## config.mk

```make
export PLATFORM = asap7
export DESIGN_NAME = gaussian_filter_3x3_flat
export DESIGN_NICKNAME = d
export VERILOG_FILES = /design/src/rtl/gaussian_filter_3x3_if.sv /design/src/rtl/gaussian_filter_3x3.sv /design/src/flat_wrapper.sv
export SDC_FILE = /design/constraint.sdc
export NUM_CORES = 1
export LEC_CHECK = 0
export ABC_AREA = 1
export ABC_CLOCK_PERIOD_IN_PS = 675
export BUFFER_PORTS_ARGS = -buffer_cell BUFx2_ASAP7_75t_R
export CAP_MARGIN = 20
export CORE_UTILIZATION = 50
export CORNER = BC
export CTS_CLUSTER_SIZE = 10
export DETAILED_ROUTE_END_ITERATION = 10
export PLACE_DENSITY = 0.72
export SYNTH_ARGS = -nofsm -noshare
export SYNTH_HDL_FRONTEND = slang
export SYNTH_SLANG_ARGS = --single-unit
```

## constraint.sdc

```tcl
# times in ps, capacitances in fF
create_clock -name video_clk -period 675 [get_ports video_clk]
set_input_delay 101.25 -clock video_clk [delete_from_list [all_inputs] [get_ports video_clk]]
set_output_delay 101.25 -clock video_clk [all_outputs]
set_load 1 [all_outputs]
```

## src/rtl/gaussian_filter_3x3_if.sv

```systemverilog
// Window-in / filtered-pixel-out bundle for the 3x3 Gaussian filter.
// The master side owns the window and syncs; the slave side is the filter.
interface gaussian_filter_3x3_if;
    logic       matrix_de;
    logic       matrix_vs;
    logic       matrix_hs;
    logic [7:0] matrix11;
    logic [7:0] matrix12;
    logic [7:0] matrix13;
    logic [7:0] matrix21;
    logic [7:0] matrix22;
    logic [7:0] matrix23;
    logic [7:0] matrix31;
    logic [7:0] matrix32;
    logic [7:0] matrix33;
    logic       post_de;
    logic       post_vs;
    logic       post_hs;
    logic [7:0] post_data;

    modport master (
        output matrix_de, matrix_vs, matrix_hs,
        output matrix11, matrix12, matrix13,
        output matrix21, matrix22, matrix23,
        output matrix31, matrix32, matrix33,
        input  post_de, post_vs, post_hs, post_data
    );

    modport slave (
        input  matrix_de, matrix_vs, matrix_hs,
        input  matrix11, matrix12, matrix13,
        input  matrix21, matrix22, matrix23,
        input  matrix31, matrix32, matrix33,
        output post_de, post_vs, post_hs, post_data
    );
endinterface

```

## src/rtl/gaussian_filter_3x3.sv

```systemverilog
// 3x3 Gaussian smoothing ([1 2 1; 2 4 2; 1 2 1] / 16) over a pre-built window.
// Three-stage pipeline; frame-border pixels pass the centre pixel through unfiltered.
module gaussian_filter_3x3 #(
    parameter logic [10:0] IMG_WIDTH  = 11'd1920,
    parameter logic [10:0] IMG_HEIGHT = 11'd1080
) (
    input  logic                        video_clk,
    input  logic                        rst_n,
    gaussian_filter_3x3_if.slave        vid
);
    localparam logic [11:0] X_LAST = {1'b0, IMG_WIDTH} - 12'd1;
    localparam logic [11:0] Y_LAST = {1'b0, IMG_HEIGHT} - 12'd1;

    logic [11:0] x_cnt;
    logic [11:0] y_cnt;
    logic [9:0]  row1;
    logic [9:0]  row2;
    logic [9:0]  row3;
    logic [11:0] total;
    logic [11:0] rounded;
    logic [7:0]  center1;
    logic [7:0]  center2;
    logic        border1;
    logic        border2;
    logic [1:0]  de_d;
    logic [1:0]  vs_d;
    logic [1:0]  hs_d;
    logic        border_now;
    logic        de_fall;
    logic        vs_rise;

    function automatic logic [9:0] row_sum(input logic [7:0] a, input logic [7:0] b,
                                           input logic [7:0] c);
        return {2'b00, a} + {1'b0, b, 1'b0} + {2'b00, c};
    endfunction

    // Stage-1 sync registers double as the edge detectors for de and vs.
    always_comb begin
        border_now = (x_cnt == 12'd0) || (x_cnt == X_LAST) ||
                     (y_cnt == 12'd0) || (y_cnt == Y_LAST);
        de_fall    = de_d[0] & ~vid.matrix_de;
        vs_rise    = vid.matrix_vs & ~vs_d[0];
        rounded    = total + 12'd8;
    end

    always_ff @(posedge video_clk) begin
        if (!rst_n) begin
            x_cnt <= '0;
            y_cnt <= '0;
        end else if (vs_rise) begin
            x_cnt <= '0;
            y_cnt <= '0;
        end else if (de_fall) begin
            x_cnt <= '0;
            y_cnt <= (y_cnt >= Y_LAST) ? 12'd0 : y_cnt + 12'd1;
        end else if (vid.matrix_de && (x_cnt < X_LAST)) begin
            x_cnt <= x_cnt + 12'd1;
        end
    end

    always_ff @(posedge video_clk) begin
        if (!rst_n) begin
            row1          <= '0;
            row2          <= '0;
            row3          <= '0;
            total         <= '0;
            center1       <= '0;
            center2       <= '0;
            border1       <= 1'b0;
            border2       <= 1'b0;
            de_d          <= '0;
            vs_d          <= '0;
            hs_d          <= '0;
            vid.post_de   <= 1'b0;
            vid.post_vs   <= 1'b0;
            vid.post_hs   <= 1'b0;
            vid.post_data <= '0;
        end else begin
            row1    <= row_sum(vid.matrix11, vid.matrix12, vid.matrix13);
            row2    <= row_sum(vid.matrix21, vid.matrix22, vid.matrix23);
            row3    <= row_sum(vid.matrix31, vid.matrix32, vid.matrix33);
            center1 <= vid.matrix22;
            border1 <= border_now;

            total   <= {2'b00, row1} + {1'b0, row2, 1'b0} + {2'b00, row3};
            center2 <= center1;
            border2 <= border1;

            de_d <= {de_d[0], vid.matrix_de};
            vs_d <= {vs_d[0], vid.matrix_vs};
            hs_d <= {hs_d[0], vid.matrix_hs};

            vid.post_de <= de_d[1];
            vid.post_vs <= vs_d[1];
            vid.post_hs <= hs_d[1];
            if (!de_d[1])
                vid.post_data <= 8'd0;
            else if (border2)
                vid.post_data <= center2;
            else
                vid.post_data <= rounded[11:4];
        end
    end
endmodule
```

## src/flat_wrapper.sv

```systemverilog
// flat-port wrapper written by rule: the top's interface ports become plain ports
module gaussian_filter_3x3_flat 
#(
    parameter logic [10:0] IMG_WIDTH  = 11'd1920,
    parameter logic [10:0] IMG_HEIGHT = 11'd1080
)
  (video_clk, rst_n, vid_matrix_de, vid_matrix_vs, vid_matrix_hs, vid_matrix11, vid_matrix12, vid_matrix13, vid_matrix21, vid_matrix22, vid_matrix23, vid_matrix31, vid_matrix32, vid_matrix33, vid_post_de, vid_post_vs, vid_post_hs, vid_post_data);
  gaussian_filter_3x3_if vid_i ();
  input  logic video_clk;
  input  logic rst_n;
  input wire logic [$bits(vid_i.matrix_de)-1:0] vid_matrix_de;
  input wire logic [$bits(vid_i.matrix_vs)-1:0] vid_matrix_vs;
  input wire logic [$bits(vid_i.matrix_hs)-1:0] vid_matrix_hs;
  input wire logic [$bits(vid_i.matrix11)-1:0] vid_matrix11;
  input wire logic [$bits(vid_i.matrix12)-1:0] vid_matrix12;
  input wire logic [$bits(vid_i.matrix13)-1:0] vid_matrix13;
  input wire logic [$bits(vid_i.matrix21)-1:0] vid_matrix21;
  input wire logic [$bits(vid_i.matrix22)-1:0] vid_matrix22;
  input wire logic [$bits(vid_i.matrix23)-1:0] vid_matrix23;
  input wire logic [$bits(vid_i.matrix31)-1:0] vid_matrix31;
  input wire logic [$bits(vid_i.matrix32)-1:0] vid_matrix32;
  input wire logic [$bits(vid_i.matrix33)-1:0] vid_matrix33;
  output wire logic [$bits(vid_i.post_de)-1:0] vid_post_de;
  output wire logic [$bits(vid_i.post_vs)-1:0] vid_post_vs;
  output wire logic [$bits(vid_i.post_hs)-1:0] vid_post_hs;
  output wire logic [$bits(vid_i.post_data)-1:0] vid_post_data;
  assign vid_i.matrix_de = vid_matrix_de;
  assign vid_i.matrix_vs = vid_matrix_vs;
  assign vid_i.matrix_hs = vid_matrix_hs;
  assign vid_i.matrix11 = vid_matrix11;
  assign vid_i.matrix12 = vid_matrix12;
  assign vid_i.matrix13 = vid_matrix13;
  assign vid_i.matrix21 = vid_matrix21;
  assign vid_i.matrix22 = vid_matrix22;
  assign vid_i.matrix23 = vid_matrix23;
  assign vid_i.matrix31 = vid_matrix31;
  assign vid_i.matrix32 = vid_matrix32;
  assign vid_i.matrix33 = vid_matrix33;
  assign vid_post_de = vid_i.post_de;
  assign vid_post_vs = vid_i.post_vs;
  assign vid_post_hs = vid_i.post_hs;
  assign vid_post_data = vid_i.post_data;
  gaussian_filter_3x3 #(.IMG_WIDTH(IMG_WIDTH), .IMG_HEIGHT(IMG_HEIGHT)) u_core (.video_clk(video_clk), .rst_n(rst_n), .vid(vid_i));
endmodule
```

## asap7_excerpts/config.mk

```make
# From asap7/config.mk (excerpt)
# A value set with ?= is a default, which the design's own settings replace.
export DONT_USE_CELLS          = *x1p*_ASAP7* *xp*_ASAP7*
export DONT_USE_CELLS          += SDF* ICG*
export MIN_ROUTING_LAYER       ?= M2
export MIN_CLK_ROUTING_LAYER   ?= M4
export MAX_ROUTING_LAYER       ?= M7
```

## asap7_excerpts/tech.lef

```lef
# From asap7/lef/asap7_tech_1x_201209.lef (excerpt)
LAYER M1
  TYPE ROUTING ;
  DIRECTION VERTICAL ;
  PITCH 0.036 ;
  WIDTH 0.018 ;
END M1
LAYER M2
  TYPE ROUTING ;
  DIRECTION HORIZONTAL ;
  WIDTH 0.018 ;
  PITCH 0.045 0.036 ;
END M2
LAYER M3
  TYPE ROUTING ;
  DIRECTION VERTICAL ;
  PITCH 0.036 ;
  WIDTH 0.018 ;
END M3
LAYER M4
  TYPE ROUTING ;
  DIRECTION HORIZONTAL ;
  PITCH 0.048 ;
  WIDTH 0.024 ;
END M4
LAYER M5
  TYPE ROUTING ;
  DIRECTION VERTICAL ;
  PITCH 0.048 ;
  WIDTH 0.024 ;
END M5
LAYER M6
  TYPE ROUTING ;
  DIRECTION HORIZONTAL ;
  PITCH 0.064 ;
  WIDTH 0.032 ;
END M6
LAYER M7
  TYPE ROUTING ;
  DIRECTION VERTICAL ;
  PITCH 0.064 ;
  WIDTH 0.032 ;
  TYPE ROUTING ;
  DIRECTION VERTICAL ;
END M7
# From asap7/lef/asap7sc7p5t_28_R_1x_220121a.lef (excerpt)
SITE asap7sc7p5t
  CLASS CORE ;
  SIZE 0.054 BY 0.270 ;
END asap7sc7p5t
```

## asap7_excerpts/setRC.tcl

```tcl
# From asap7/setRC.tcl (excerpt)
# Resistance in kohm and capacitance in fF, per um of wire. Final timing uses extracted values instead.
set_layer_rc -layer M2 -resistance 4.62311E-02 -capacitance 1.84542E-01
set_layer_rc -layer M3 -resistance 3.63251E-02 -capacitance 1.53955E-01
set_layer_rc -layer M4 -resistance 2.03083E-02 -capacitance 1.89434E-01
set_layer_rc -layer M5 -resistance 1.93005E-02 -capacitance 1.71593E-01
set_layer_rc -layer M6 -resistance 1.18619E-02 -capacitance 1.76146E-01
set_layer_rc -layer M7 -resistance 1.25311E-02 -capacitance 1.47030E-01
set_wire_rc -signal -resistance 3.23151E-02 -capacitance 1.73323E-01
set_wire_rc -clock -resistance 5.13971E-02 -capacitance 1.44549E-01
```

## asap7_excerpts/cells.lib

```liberty
/* Excerpt of the cell library that the flow read, with its values unchanged. It holds, for a
   selection of cell families, the type with the most total area after synthesis. Some cells of the
   worst setup path after layout are included. Some of that path's arcs have their delay table, with
   only the index points near the path's slews and loads. The other tables are samples, cut to their
   first index points. Units and nominal conditions, the same in each file, are given once. Other
   cells, attributes and tables are omitted. */
/* asap7/lib/NLDM/asap7sc7p5t_INVBUF_RVT_FF_nldm_220122.lib.gz */
library (asap7sc7p5t_INVBUF_RVT_FF_nldm_211120) {
  delay_model : table_lookup;
  capacitive_load_unit (1,ff);
  leakage_power_unit : "1pW";
  time_unit : "1ps";
  voltage_unit : "1V";
  nom_temperature : 0;
  nom_voltage : 0.77;
  operating_conditions (PVT_0P77V_0C) {
    process : 1;
    temperature : 0;
    voltage : 0.77;
  }
  lu_table_template (delay_template_7x7_x1) {
    variable_1 : input_net_transition;
    variable_2 : total_output_net_capacitance;
  }
  cell (BUFx2_ASAP7_75t_R) {
    area : 0.0729;
    pin (Y) {
      direction : output;
      function : "A";
      timing () {
        related_pin : "A";
        timing_sense : positive_unate;
        timing_type : combinational;
        cell_fall (delay_template_7x7_x1) {
          index_1 ("5, 10");
          index_2 ("1.44, 2.88");
          values ( \
            "13.3951, 15.6055", \
            "15.033, 17.2451" \
          );
        }
      }
    }
    pin (A) {
      direction : input;
      capacitance : 0.577042;
      rise_capacitance : 0.577042;
      fall_capacitance : 0.576706;
    }
  }
  cell (INVx1_ASAP7_75t_R) {
    area : 0.04374;
    pin (Y) {
      direction : output;
      function : "!A";
      timing () {
        related_pin : "A";
        timing_sense : negative_unate;
        timing_type : combinational;
        cell_rise (delay_template_7x7_x1) {
          index_1 ("5, 10, 20, 40");
          index_2 ("0.72, 1.44, 2.88");
          values ( \
            "5.14806, 7.10554, 10.9386", \
            "6.61307, 8.77241, 12.5882", \
            "8.68634, 11.5546, 16.0743", \
            "11.5826, 15.3862, 21.4407" \
          );
        }
      }
    }
    pin (A) {
      direction : input;
      capacitance : 0.683716;
      rise_capacitance : 0.683678;
      fall_capacitance : 0.683716;
    }
  }
}
/* asap7/lib/NLDM/asap7sc7p5t_SIMPLE_RVT_FF_nldm_211120.lib.gz */
library (asap7sc7p5t_SIMPLE_RVT_FF_nldm_250407) {
  lu_table_template (delay_template_7x7) {
    variable_1 : input_net_transition;
    variable_2 : total_output_net_capacitance;
  }
  cell (FAx1_ASAP7_75t_R) {
    area : 0.20412;
    cell_leakage_power : 145.43;
    leakage_power () {
      value : 145.43;
    }
    pin (CON) {
      direction : output;
      function : "(!A * !B) + (!A * !CI) + (!B * !CI)";
    }
    pin (SN) {
      direction : output;
      function : "(A * B * !CI) + (A * !B * CI) + (!A * B * CI) + (!A * !B * !CI)";
      timing () {
        related_pin : "B";
        timing_sense : non_unate;
        timing_type : combinational;
        cell_fall (delay_template_7x7) {
          index_1 ("10, 20, 40");
          index_2 ("0.72, 1.44, 2.88");
          values ( \
            "27.3898, 36.5802, 54.5155", \
            "30.2927, 39.5261, 57.5141", \
            "35.8554, 45.5019, 63.7409" \
          );
        }
      }
    }
    pin (A) {
      direction : input;
      capacitance : 2.04328;
      rise_capacitance : 2.04328;
      fall_capacitance : 2.0414;
    }
    pin (B) {
      direction : input;
      capacitance : 2.24198;
      rise_capacitance : 2.23871;
      fall_capacitance : 2.24198;
    }
    pin (CI) {
      direction : input;
      capacitance : 1.65129;
      rise_capacitance : 1.64904;
      fall_capacitance : 1.65129;
    }
  }
  cell (NAND2x1_ASAP7_75t_R) {
    area : 0.08748;
    pin (Y) {
      direction : output;
      function : "(!A) + (!B)";
      timing () {
        related_pin : "A";
        timing_sense : negative_unate;
        timing_type : combinational;
        cell_rise (delay_template_7x7) {
          index_1 ("20, 40, 80");
          index_2 ("1.44, 2.88");
          values ( \
            "14.6909, 18.764", \
            "19.5726, 24.8797", \
            "26.6672, 33.6571" \
          );
        }
      }
    }
    pin (A) {
      direction : input;
      capacitance : 1.07898;
      rise_capacitance : 1.07898;
      fall_capacitance : 1.04531;
    }
    pin (B) {
      direction : input;
      capacitance : 1.08055;
      rise_capacitance : 1.07894;
      fall_capacitance : 1.08055;
    }
  }
  cell (NOR2x1_ASAP7_75t_R) {
    area : 0.08748;
    cell_leakage_power : 45.8729;
    leakage_power () {
      value : 45.8729;
    }
    pin (Y) {
      direction : output;
      function : "(!A * !B)";
    }
    pin (A) {
      direction : input;
      capacitance : 1.08944;
      rise_capacitance : 1.05275;
      fall_capacitance : 1.08944;
    }
    pin (B) {
      direction : input;
      capacitance : 1.10419;
      rise_capacitance : 1.10419;
      fall_capacitance : 1.10223;
    }
  }
  cell (OR3x1_ASAP7_75t_R) {
    area : 0.08748;
    pin (Y) {
      direction : output;
      function : "(A) + (B) + (C)";
      timing () {
        related_pin : "A";
        timing_sense : positive_unate;
        timing_type : combinational;
        cell_fall (delay_template_7x7) {
          index_1 ("5, 10, 20, 40");
          index_2 ("0.72, 1.44");
          values ( \
            "17.9991, 20.5635", \
            "19.2306, 21.7854", \
            "22.079, 24.6317", \
            "26.5332, 29.1725" \
          );
        }
      }
    }
    pin (A) {
      direction : input;
      capacitance : 0.653695;
      rise_capacitance : 0.653695;
      fall_capacitance : 0.652467;
    }
    pin (B) {
      direction : input;
      capacitance : 0.613187;
      rise_capacitance : 0.60146;
      fall_capacitance : 0.613187;
    }
    pin (C) {
      direction : input;
      capacitance : 0.646268;
      rise_capacitance : 0.633163;
      fall_capacitance : 0.646268;
    }
  }
}
/* asap7/lib/NLDM/asap7sc7p5t_SEQ_RVT_FF_nldm_220123.lib */
library (asap7sc7p5t_SEQ_RVT_FF_nldm_220123) {
  power_lut_template (passive_power_template_7x1) {
    variable_1 : input_transition_time;
  }
  cell (DFFHQNx1_ASAP7_75t_R) {
    area : 0.2916;
    leakage_power () {
      value : 150.698;
    }
    pin (QN) {
      direction : output;
      function : "IQN";
    }
    pin (CLK) {
      direction : input;
      capacitance : 0.52201;
      rise_capacitance : 0.517449;
      fall_capacitance : 0.52201;
      internal_power () {
        when : "(!D * !QN)";
        fall_power (passive_power_template_7x1) {
          index_1 ("5, 10, 20");
          values ( \
            "0.729938, 0.724046, 0.718802" \
          );
        }
      }
    }
    pin (D) {
      direction : input;
      capacitance : 0.62135;
      rise_capacitance : 0.62135;
      fall_capacitance : 0.619256;
    }
    ff (IQN,IQNN) {
      clocked_on : "CLK";
      next_state : "!D";
    }
  }
}
```

* Word-level counts from Yosys, hierarchy flattened
Index checks and enable logic that the tools add are counted.
Word-level totals: bits of input ports 77, word-level logic and storage cells 48, output and inout port bits 11, register bits 101
Cells by class: bitwise operators 5, muxes and demuxes 2, magnitude comparators 2, add/sub/neg operators 11, reductions and logical operators 9, eq/ne operators 2
Operators by type and width (count):
- adder 10 x 8 -> 10 bit | 3
- adder 8 x 9 -> 10 bit | 3
- adder 12 x 1 -> 12 bit (second input constant) | 2
- equality test 12 x 11 -> 1 bit (second input constant) | 2
- logical NOT 12 bit | 2
- adder 10 x 11 -> 12 bit | 1
- adder 12 x 10 -> 12 bit | 1
- adder 12 x 4 -> 12 bit (second input constant) | 1
- greater-or-equal comparator 12 x 11 -> 1 bit (second input constant) | 1
- less-than comparator 12 x 11 -> 1 bit (second input constant) | 1
- two-way mux 12 bit | 1
- two-way mux 8 bit | 1
- logical OR 1 bit | 3
- inverter 1 bit | 3
- OR reduction 3 bit | 1
- bitwise AND 1 bit | 2
- AND reduction 2 bit | 1
- OR reduction 2 bit | 1
- logical AND 1 bit | 1

* Depth between registers and ports, before layout
depth after elaboration 4, depth in mapped cells 10, gate-level depth less buffers 10

* Worst setup path before layout
Ideal clock, no wire load.
path type input-to-reg, start point input vid_matrix32[1], end point register u_core.row3[7], stages on the path 9, path buffers 0, setup time 15.0 ps, path slack 376.4 ps, data required time 660.0 ps, data arrival time 283.6 ps, cells stage by stage INVx1 -> FAx1 -> FAx1 -> INVx1 -> OA21x2 -> OA21x2 -> AOI21x1 -> OR2x2 -> AND2x2
On the way: longest elaborated chain between the ends 2
RTL lines:
- start: declaration | line flat_wrapper.sv:21 | input wire logic [$bits(vid_i.matrix32)-1:0] vid_matrix32;
- adder 8 x 9 -> 10 bit | line gaussian_filter_3x3.sv:34 | return {2'b00, a} + {1'b0, b, 1'b0} + {2'b00, c};
- adder 10 x 8 -> 10 bit | line gaussian_filter_3x3.sv:34
- end signal: assignment | line gaussian_filter_3x3.sv:81 | row3 <= row_sum(vid.matrix31, vid.matrix32, vid.matrix33);
- end: declaration | line gaussian_filter_3x3.sv:18 | logic [9:0] row3;
Every way passes these cells. A chain may end at the register's enable or synchronous reset.

* Worst setup path in the final report
start point input vid_matrix22[0], end point register u_core.row2[8]
On the way: longest elaborated chain between the ends 2
RTL lines:
- start: declaration | line flat_wrapper.sv:18 | input wire logic [$bits(vid_i.matrix22)-1:0] vid_matrix22;
- adder 8 x 9 -> 10 bit | line gaussian_filter_3x3.sv:34
- adder 10 x 8 -> 10 bit | line gaussian_filter_3x3.sv:34
- end signal: assignment | line gaussian_filter_3x3.sv:80 | row2 <= row_sum(vid.matrix21, vid.matrix22, vid.matrix23);
- end: declaration | line gaussian_filter_3x3.sv:17 | logic [9:0] row2;
Every way passes these cells.

* Use of the excerpt's cells after synthesis
Cells by type:
- DFFHQNx1 | count 97, area 28.285 µm²
- FAx1 | count 35, area 7.144 µm²
- NOR2x1 | count 76, area 6.648 µm²
- INVx1 | count 131, area 5.730 µm²
- NAND2x1 | count 52, area 4.549 µm²
- BUFx2 | count 8, area 0.583 µm²
- OR3x1 | count 4, area 0.350 µm²
- other types (24) | count 282, area 32.382 µm²
- all cells | count 685, area 85.672 µm²

* Slew, load and delay along the final worst setup path
Extracted parasitics: loads include the wires, and delays are computed at the effective capacitance, not at the whole load.
Start of the path: path type input-to-reg, input arrival 101.2 ps
Arc by arc:
- BUFx2 | arc A->Y, transitions fall->fall, input wire delay 0.1 ps, input transition 0.2 ps, fanout 2, load 1.42 fF, cell delay 11.7 ps, arrival at the output 113.0 ps
- INVx1 | arc A->Y, transitions fall->rise, input wire delay 0.1 ps, input transition 6.9 ps, fanout 1, load 2.28 fF, cell delay 9.9 ps, arrival at the output 123.1 ps
- FAx1 | arc B->SN, transitions rise->fall, input wire delay 0.1 ps, input transition 15.9 ps, fanout 2, load 1.97 fF, cell delay 44.6 ps, arrival at the output 167.8 ps
- NAND2x1 | arc A->Y, transitions fall->rise, input wire delay 0.2 ps, input transition 42.9 ps, fanout 2, load 2.34 fF, cell delay 23.4 ps, arrival at the output 191.4 ps
- FAx1 | arc CI->CON, transitions rise->fall, input wire delay 0.1 ps, input transition 26.5 ps, fanout 2, load 1.55 fF, cell delay 20.5 ps, arrival at the output 212.1 ps
- INVx1 | arc A->Y, transitions fall->rise, input wire delay 0.1 ps, input transition 27.2 ps, fanout 1, load 2.07 fF, cell delay 15.1 ps, arrival at the output 227.3 ps
- FAx1 | arc A->CON, transitions rise->fall, input wire delay 0.1 ps, input transition 19.2 ps, fanout 4, load 3.79 fF, cell delay 26.7 ps, arrival at the output 254.1 ps
- AND3x1 | arc B->Y, transitions fall->fall, input wire delay 0.4 ps, input transition 55.3 ps, fanout 2, load 1.85 fF, cell delay 23.8 ps, arrival at the output 278.4 ps
- OR3x1 | arc A->Y, transitions fall->fall, input wire delay 0.1 ps, input transition 12.7 ps, fanout 1, load 1.24 fF, cell delay 21.8 ps, arrival at the output 300.2 ps
- AOI21x1 | arc A2->Y, transitions fall->rise, input wire delay 0.2 ps, input transition 11.2 ps, fanout 1, load 0.84 fF, cell delay 9.3 ps, arrival at the output 309.7 ps
At the end point: data arrival time 309.8 ps, data required time 710.8 ps, path slack 401.0 ps

==> results.txt <==
Status -> completed
Pre-antenna DRT Iters -> 3
Global route overflow -> 0
Worst hold stages -> 1
GRT Total Usage -> 7.40%
VDD IR max -> 2.36 mV
Slew Limit Fails -> 0
Comb power frac -> 44.3%
Hold Crit Class -> reg2reg
Max_slew headroom -> 64.2%
Worst setup EP type -> register
Clock tree buffer depth -> 2
Synth unique cells -> 31
Vias post-DR -> 5230
Area grow syn2layout -> 12.4%
Hold Slack -> 31.5 ps
Post-Syn Area -> 85.7 µm²
Final Skew -> 3.27 ps
P_sw -> 0.269 mW
Register area share after synthesis -> 33.0%
Die Wd -> 15.1 µm
Crit Path Class -> in2reg
Initial Utilization -> 50.8%
Root Driver -> BUFx4
R2R cell count -> 9
Flop pwr share -> 35.5%
PostCTS Resize Cnt -> 0
Antenna-violating nets left -> 0
Vias/cell -> 5.98
TritonCTS Buffers -> 9
Post-DP Area -> 94.2 µm²
Worst setup SP type -> primary input
Dpl cells -> 860
Syn avg cell area -> 0.125 µm²
Clock power frac -> 20.1%
Crit-path max FO -> 4
Detailed placement HPWL -> 1120 µm
Core area -> 169 µm²
RSZ-0062 raised after global routing -> no
CTS tree -> built
Most frequent cells in the layout -> INVx1 (131), DFFHQNx1 (97), BUFx2 (87)
Final Instance Area -> 96.3 µm²
Post-CTS Setup Bufs -> 0
Fin crit share -> 40.6%
Cells after synthesis -> 685
Leak -> 58.6 nW
Die ar. -> 228 µm²
Drt total wl -> 1300 µm
Ports -> 88
Mapped Nets -> 797
Final hold viol count -> 0
Die H -> 15.1 µm
Largest net degree at the start of global routing -> 38
Tmin final -> 274 ps
Vias in the first global route -> 5312
Cell Count, Final, Fillers Out -> 875
Share of post-route cells with drive strength above 1 -> 29.1%
Power Internal -> 0.472 mW
ANT cells -> 0
Top cells by area, synth -> DFFHQNx1 (33%), FAx1 (8.3%), NOR2x1 (7.8%)
Cell Rows -> 48
YS warnings -> 1
Setup TNS Final -> 0 ps
Req. time, crit path -> 711 ps
GP Congestion -> 0.596
Maxcap violations -> 0
Top cell type by total area after synthesis -> DFFHQNx1
First-pass GRT wire length -> 2240 µm
DRT iter0 DRCs -> 69
PwrDens -> 7690 nW/µm²
Commonest non-fill, non-tap cell in the layout -> INVx1
Worst-path clk slew -> 20 ps
Top cell type's share of synthesized area -> 33.0%
Fmax -> 3650 MHz
Least-Margin Pin Slew -> 115 ps
Setup violations, final -> 0
Arr. time, crit path -> 310 ps
I/O Buffers -> 87
Drt drc -> 0
WL/cell -> 1.48 µm
Hold_buf cts -> 0
#FFs+latches synth -> 97
H-tree levels -> 3
Final Util -> 57.1%
Switching share of power -> 36.3%
Fin nets -> 887
Worst-Skew Late Latency -> 49 ps
Clk sinks -> 97
==> power groups by stage <==
stage                     registers (mW)  logic [mW]  clock network (mW)
after floorplan                    0.270       0.294                   0
after global placement             0.272       0.326                   0
after detailed placement           0.272       0.330                   0
after CTS                          0.263       0.331               0.151
after global routing               0.264       0.344               0.157
final                              0.263       0.328               0.149
==> final cells by class <==
cell class,count,area (µm²)
fillers,864,72.3
well taps,96,2.80
clock inverters,2,0.175
multi-input cells,443,50.6
clock buffers,13,1.94
repair buffers,88,6.43
inverters,136,6.07
flip-flops and latches,97,28.3
==> sequential cells by signal (all words and copies together) (netlist names), 9 cells and up <==
name,cells
u_core.row3,10
u_core.row1,10
u_core.x_cnt,12
u_core.total,9
u_core.y_cnt,11
u_core.row2,10
==> per-stage QoR <==
stage	power [mW]	setup WS [ps]
floorplan	0.565	376
global placement	0.598	356
detailed placement	0.602	353
CTS	0.745	401
global route	0.766	395
finish	0.741	401
==> worst max-delay path, cell delays in order <==
cell	delay (ps)
BUFx2	12
INVx1	10
FAx1	45
NAND2x1	23
FAx1	21
INVx1	15
FAx1	27
AND3x1	24
OR3x1	22
AOI21x1	9
==> cell usage after synthesis (all sizes together) <==
cell type / count
AND2: 38
AND3: 17
AND4: 5
AO21: 36
AOI21: 48
AOI211: 3
AOI22: 3
BUF: 9
DFFHQN: 97
FA: 35
INV: 136
MAJ: 4
NAND2: 55
NAND3: 12
NOR2: 83
NOR3: 8
OA21: 25
OA211: 2
OAI21: 25
OR2: 5
OR3: 4
OR4: 1
XNOR2: 17
XOR2: 17
==> routing by layer <==
layer	wire [µm]	vias up	GRT usage [%]
M1	-	2231	-
M2	512	2757	16.0
M3	632	184	14.8
M4	96	58	3.11
M5	54	0	2.21
M6	0	0	0
M7	0	-	0
==> cells by family (layout without fill, tap and decap cells) <==
group / Yosys count / after routing / share of synthesized area [%]
buffers and inverters: 145 / 239 / 7.90
DFF: 97 / 97 / 33.0
xor gates and xnor gates: 34 / 34 / 6.36
and+or+nand+nor: 228 / 228 / 25.8
AOI/OAI and AO/OA: 142 / 142 / 18.0
adders and majority gates: 39 / 39 / 8.95
==> worst paths after layout <==
kind	startpoint	end	slack (ps)
max	vid_matrix22[0]	u_core.row2[8]	401
min	u_core.center1[5]	u_core.center2[5]	32
max reg2reg	u_core.row1[7]	u_core.total[8]	429
min reg2reg	u_core.center1[5]	u_core.center2[5]	32
Power figures use the tool's default switching activity.
